### src/rtl/fl_sink_responder.sv
// -----------------------------------------------------------------------------
// fl_sink_responder
//
// FrameLink sink that accepts words, throttles the source with a pseudo-random
// destination-ready pattern and checks the SOF/SOP/EOP/EOF delimiter protocol.
// Counts completed frames and accepted bytes, and records the first protocol
// error seen.
//
// Ports
//   CLK, RESET_N          clock (rising edge) and asynchronous active-low reset
//   RX_DATA               FrameLink data (only its width matters)
//   RX_REM                index of the last valid byte in an EOP word
//   RX_SOF_N/SOP_N/EOP_N/EOF_N  active-low frame/part delimiters
//   RX_SRC_RDY_N          active-low source ready
//   RX_DST_RDY_N          active-low destination ready (registered)
//   CFG_ENABLE            responder enable; 0 keeps RX_DST_RDY_N high
//   CFG_STALL_THRESH      ready when lfsr[7:0] >= threshold
//   CNT_CLR               synchronous clear of counters and error status
//   FRAME_CNT, BYTE_CNT   completed frames / accepted bytes (wrap at 2^32)
//   ERR_FLAG, ERR_CODE    sticky error flag and code of the first error
// -----------------------------------------------------------------------------
module fl_sink_responder #(
    parameter int          DATA_WIDTH = 64,
    parameter int          DREM_WIDTH = 3,
    parameter logic [15:0] LFSR_SEED  = 16'hACE1
) (
    input  logic                  CLK,
    input  logic                  RESET_N,
    input  logic [DATA_WIDTH-1:0] RX_DATA,
    input  logic [DREM_WIDTH-1:0] RX_REM,
    input  logic                  RX_SOF_N,
    input  logic                  RX_SOP_N,
    input  logic                  RX_EOP_N,
    input  logic                  RX_EOF_N,
    input  logic                  RX_SRC_RDY_N,
    output logic                  RX_DST_RDY_N,
    input  logic                  CFG_ENABLE,
    input  logic [7:0]            CFG_STALL_THRESH,
    input  logic                  CNT_CLR,
    output logic [31:0]           FRAME_CNT,
    output logic [31:0]           BYTE_CNT,
    output logic                  ERR_FLAG,
    output logic [1:0]            ERR_CODE
);

    localparam int BYTES_PER_WORD = DATA_WIDTH / 8;

    typedef enum logic [1:0] {
        IDLE    = 2'd0,   // expecting SOF+SOP
        IN_PART = 2'd1,   // inside a part
        GAP     = 2'd2    // between parts, expecting SOP only
    } state_t;

    typedef enum logic [1:0] {
        ERR_NO_SOF     = 2'd0,
        ERR_DUP_SOF    = 2'd1,
        ERR_DUP_SOP    = 2'd2,
        ERR_EOF_NO_EOP = 2'd3
    } err_code_t;

    state_t      state;
    state_t      next_state;
    logic [15:0] lfsr;
    logic        lfsr_fb;
    logic        dst_rdy_n;
    logic [31:0] frame_cnt;
    logic [31:0] byte_cnt;
    logic        err_flag;
    err_code_t   err_code;

    logic        xfer;
    logic        err_no_sof;
    logic        err_dup_sof;
    logic        err_dup_sop;
    logic        err_eof_no_eop;
    logic        any_err;
    err_code_t   first_err;
    logic        frame_done;
    logic [31:0] word_bytes;

    // Payload content is irrelevant to this sink; reduce it so the port is used.
    logic rx_data_unused;
    assign rx_data_unused = ^RX_DATA;

    assign xfer    = !RX_SRC_RDY_N && !dst_rdy_n;
    // Fibonacci taps 16,14,13,11 (1-based) -> bits 15,13,12,10.
    assign lfsr_fb = lfsr[15] ^ lfsr[13] ^ lfsr[12] ^ lfsr[10];

    always_comb begin
        // NOTE: every signal gets a default first so no path leaves it unassigned and infers a latch.
        next_state     = state;
        first_err      = ERR_NO_SOF;
        frame_done     = 1'b0;
        word_bytes     = 32'(BYTES_PER_WORD);

        err_no_sof     = (state == IDLE) && (RX_SOF_N || RX_SOP_N);
        err_dup_sof    = (state != IDLE) && !RX_SOF_N;
        err_dup_sop    = ((state == IN_PART) && !RX_SOP_N) || ((state == GAP) && RX_SOP_N);
        err_eof_no_eop = !RX_EOF_N && RX_EOP_N;
        any_err        = err_no_sof || err_dup_sof || err_dup_sop || err_eof_no_eop;

        // Lowest code wins when several errors hit the same word.
        if (err_no_sof)       first_err = ERR_NO_SOF;
        else if (err_dup_sof) first_err = ERR_DUP_SOF;
        else if (err_dup_sop) first_err = ERR_DUP_SOP;
        else                  first_err = ERR_EOF_NO_EOP;

        // Legal words share one successor rule in every state; errors resync to IDLE.
        if (any_err) begin
            next_state = IDLE;
        end else if (!RX_EOP_N && !RX_EOF_N) begin
            next_state = IDLE;
            frame_done = 1'b1;
        end else if (!RX_EOP_N) begin
            next_state = GAP;
        end else begin
            next_state = IN_PART;
        end

        if (!RX_EOP_N) word_bytes = 32'(RX_REM) + 32'd1;
    end

    always_ff @(posedge CLK or negedge RESET_N) begin
        if (!RESET_N) begin
            state     <= IDLE;
            lfsr      <= LFSR_SEED;
            dst_rdy_n <= 1'b1;
            frame_cnt <= '0;
            byte_cnt  <= '0;
            err_flag  <= 1'b0;
            err_code  <= ERR_NO_SOF;
        end else begin
            // NOTE: non-blocking assignments so every register samples pre-edge values.
            if (CFG_ENABLE) lfsr <= {lfsr[14:0], lfsr_fb};
            dst_rdy_n <= !(CFG_ENABLE && (lfsr[7:0] >= CFG_STALL_THRESH));

            if (xfer) state <= next_state;

            // Clear takes priority over anything the same word would record.
            if (CNT_CLR) begin
                frame_cnt <= '0;
                byte_cnt  <= '0;
                err_flag  <= 1'b0;
                err_code  <= ERR_NO_SOF;
            end else if (xfer) begin
                byte_cnt <= byte_cnt + word_bytes;
                if (frame_done) frame_cnt <= frame_cnt + 32'd1;
                if (any_err) begin
                    err_flag <= 1'b1;
                    if (!err_flag) err_code <= first_err;
                end
            end
        end
    end

    assign RX_DST_RDY_N = dst_rdy_n;
    assign FRAME_CNT    = frame_cnt;
    assign BYTE_CNT     = byte_cnt;
    assign ERR_FLAG     = err_flag;
    assign ERR_CODE     = err_code;

endmodule

### config.mk
export PLATFORM = asap7
export DESIGN_NAME = fl_sink_responder
export DESIGN_NICKNAME = d
export VERILOG_FILES = /design/src/rtl/fl_sink_responder.sv
export SDC_FILE = /design/constraint.sdc
export NUM_CORES = 1
export LEC_CHECK = 0
export BUFFER_PORTS_ARGS = -buffer_cell BUFx2_ASAP7_75t_R
export CORE_MARGIN = 2
export CORE_UTILIZATION = 59
export CORNER = WC
export CTS_CLUSTER_DIAMETER = 40
export DETAILED_ROUTE_END_ITERATION = 7
export PLACE_DENSITY_LB_ADDON = 0.1
export SYNTH_ARGS = -nofsm -noshare
export SYNTH_HDL_FRONTEND = slang
export SYNTH_SLANG_ARGS = --single-unit
export TNS_END_PERCENT = 10
### constraint.sdc
# times in ps, capacitances in fF
create_clock -name CLK -period 1610 [get_ports CLK]
set_input_delay 241.5 -clock CLK [delete_from_list [all_inputs] [get_ports CLK]]
set_output_delay 241.5 -clock CLK [all_outputs]
set_load 1 [all_outputs]
==> summary.md <==
| Metric | Value |
|---|---|
| P&R area growth vs syn | `16.2%` |
| Synth top area share | `0.443` |
| CTS tree | `done` |
| Vias post-DR | `5185` |
| WL/cell | `between 1.5 and 2 um` |
| Fmax | `about 1.3 GHz` |
| Pre-Repair DR Iteration Count | `4` |
| First-pass GRT wire length | `roughly 2300 um` |
| Crit start category | `input port` |
| Tot Pwr | `roughly 0.085 mW` |
| Post-layout minimum cycle time | `~750 ps` |
| M2 wire length | `slightly below 500 um` |
| Clock Sink Count | `86` |
| Die X-Extent | `approximately 15 um` |
| Top_reg_cell synth | `DFFASRHQNx1` |
| Hold crit path type | `reg2reg` |
| FP Rows | `40` |
| Clk slew on worst S/H paths | `39 ps` |
| Post-synthesis compound-gate area fraction | `0.127` |
| Final Util | `0.716` |
| Post-route DRC | `0` |
| Htree depth | `3` |
| Post-Layout Cell Count | `~770` |
| Hold Vio Cnt, Final | `0` |
| Asr flop ratio synth | `1.00` |
| XOR/XNOR Fraction of Synth Area | `0.0550` |
| Total track usage | `0.0743` |
| Setup_tns | `0 ps` |
| Num CTS Buffers | `9` |
| Core area | `120 sq um` |
| Sequential cell area fraction in the yosys report | `0.443` |
| Synth warn | `1` |
| Vias in the first global route | `between 4000 and 5000` |
| Most frequent cells in the layout | `90 x BUFx2, 86 x DFFASRHQNx1, 86 x TIEHIx1, 81 x INVx1` |
| GPL Wtd Cong | `0.569` |
| DR top layer | `M5` |
| Mean post-synth cell area | `approximately 0.14 sq um` |
| Final slew viol count | `0` |
| Cells after DPL | `between 700 and 800` |
| Largest family of logic cells by synthesized area | `simple AND/OR/NAND/NOR gates` |
| Synthesized flop and latch total | `86` |
| Crit-path max FO | `37` |
| Final setup violation count | `0` |
| Clk buf depth | `2` |
| RSZ-0062 raised after global routing | `no` |
| Pwr/cell area | `about 1000 nW/um^2` |
| Post-DP HPWL | `1070 um` |
| Commonest non-fill, non-tap cell in the layout | `BUFx2` |
| Leakage | `920 nW` |
| Synth area leaders | `DFFASRHQNx1 44%, INVx1 4.9%, OR4x1 4.7%` |
| Worst IR Drop VDD | `0.712 mV` |
| Critical Path RT | `1664 ps` |
| Final wirelength | `~1400 um` |
| GRT overflow | `0` |
| Max_cap viols | `0` |
| Share of post-route cells with drive strength above 1 | `0.317` |
| CTS root buf | `BUFx4` |
| Post CTS Setup Buffer Count | `0` |
| Die area | `roughly 230 sq um` |
| Crit. End Element | `flop` |
| Setup Skew | `just under 6 ps` |
| Synthesized area | `approximately 74 sq um` |
| Fillers | `654` |
| Post-synthesis cell count | `~520` |
| Kind of critical path | `in2reg` |
| Via/cell ratio | `~6.8` |
| Die Y | `15.2 um` |
| Crit path DAT | `slightly above 800 ps` |
| IO Port Bufs | `87` |
| Clock latency on the worst-skew pair | `approximately 93 ps` |
| Outcome | `finished, final reports clean` |
| Fin crit share | `0.467` |
| Adder-cell share of the synthesized area | `0.00911` |
| Largest net degree at the start of global routing | `59` |
| M4 wire len | `approximately 140 um` |
| Post-synthesis cell type count | `41` |
| Slew HR | `0.191` |
| Hold_buf cts | `0` |
| Synth area leader | `DFFASRHQNx1` |
| Nets@finish | `~770` |
| Initial DRC count | `about 180` |
| Worst-Margin Slew | `between 200 and 300 ps` |
| # diodes | `0` |
| Initial Utilization | `0.616` |
| Simple-gate share of the synthesized area | `0.283` |
| Post-CTS Resized | `0` |
| # IOs | `roughly 150` |
| Hold WS | `roughly 83 ps` |
| Wire length on M3 | `around 700 um` |
| Routed Antenna Nets | `0` |
[worst max-delay path: stages]
cell and delay [ps]:
BUFx2 55, AO31x2 59, XNOR2x2 57, OR2x2 36, OA33x2 75, OR3x1 50
BUFx2 103, OR5x1 93, AOI211x1 25
[Yosys cell counts, types with 2 or more instances]
master / instances
NOR2x1: 20
INVx1: 82
MAJx2: 2
OA21x2: 8
BUFx2: 24
AND2x2: 34
AO31x2: 3
BUFx6f: 3
FAx1: 2
OR3x1: 29
OR4x1: 34
OR2x2: 16
NOR3x1: 4
DFFASRHQNx1: 86
OA211x2: 8
OR5x1: 11
XNOR2x2: 20
OR4x2: 4
AND3x1: 27
AOI21x1: 13
XOR2x2: 2
AO211x2: 2
NAND2x1: 30
OAI21x1: 28
OR5x2: 5
AO21x1: 7
AOI211x1: 2
XNOR2x1: 3
[cells by family (layout without fill, tap and decap cells)]
family | Yosys count | in the layout
and+or+nand+nor | 220 | 220
buffers and inverters | 110 | 188
DFF | 86 | 86
AOI/OAI and AO/OA | 76 | 76
xor gates and xnor gates | 25 | 25
adders and majority gates | 4 | 4
other | 1 | 86
[metal layers]
| layer | vias to the layer above | track usage |
|---|---|---|
| M1 | 1975 | - |
| M2 | 2837 | 0.158 |
| M3 | 307 | 0.155 |
| M4 | 66 | 0.0239 |
| M5 | 0 | 0.0259 |
| M6 | 0 | 0 |
| M7 | - | 0 |
[power by group]
group	total (mW)	switching [mW]	internal [mW]
registers	0.0379	0.00278	0.0350
clock network	0.0301	0.0167	0.0134
logic	0.0169	0.00835	0.00780
total	0.0849	0.0278	0.0561
[path summary, 6_finish.rpt]
kind | from | to | slack [ps] | cells after the start
min in group asynchronous | RESET_N | FRAME_CNT[20] | 186 | 1
setup / recovery | RX_EOP_N | BYTE_CNT[22] | 858 | 9
hold reg to reg | lfsr[11] | lfsr[11] | 83 | 1
hold / removal | lfsr[11] | lfsr[11] | 83 | 1
setup reg to reg | BYTE_CNT[0] | BYTE_CNT[22] | 971 | 9
max in group asynchronous | RESET_N | lfsr[15] | 1163 | 2
[flip-flops by register name, indices dropped and copies added (netlist names)]
name and count:
FRAME_CNT 32, ERR_FLAG 1, state 2, RX_DST_RDY_N 1, ERR_CODE 2, lfsr 16
BYTE_CNT 32
[final cells by class]
cell class	instances	area, sq um	area share
sequential	86	32.6	0.381
tap	80	2.33	0.0273
inverter	82	3.60	0.0421
timing repair buffer	90	6.59	0.0770
clock buffer	12	1.40	0.0164
clock inverter	4	0.335	0.00392
tie	86	3.76	0.0440
multi-input combinational	325	34.9	0.408
[stage by stage]
step	area, sq um	setup slack (ps)
4_1_cts	85.6	864
2_1_floorplan	77.3	871
3_5_place_dp	83.8	765
6_report	85.6	858
3_3_place_gp	83.8	767
5_1_grt	85.6	851
Note: power is estimated with default switching activity, not from simulation.
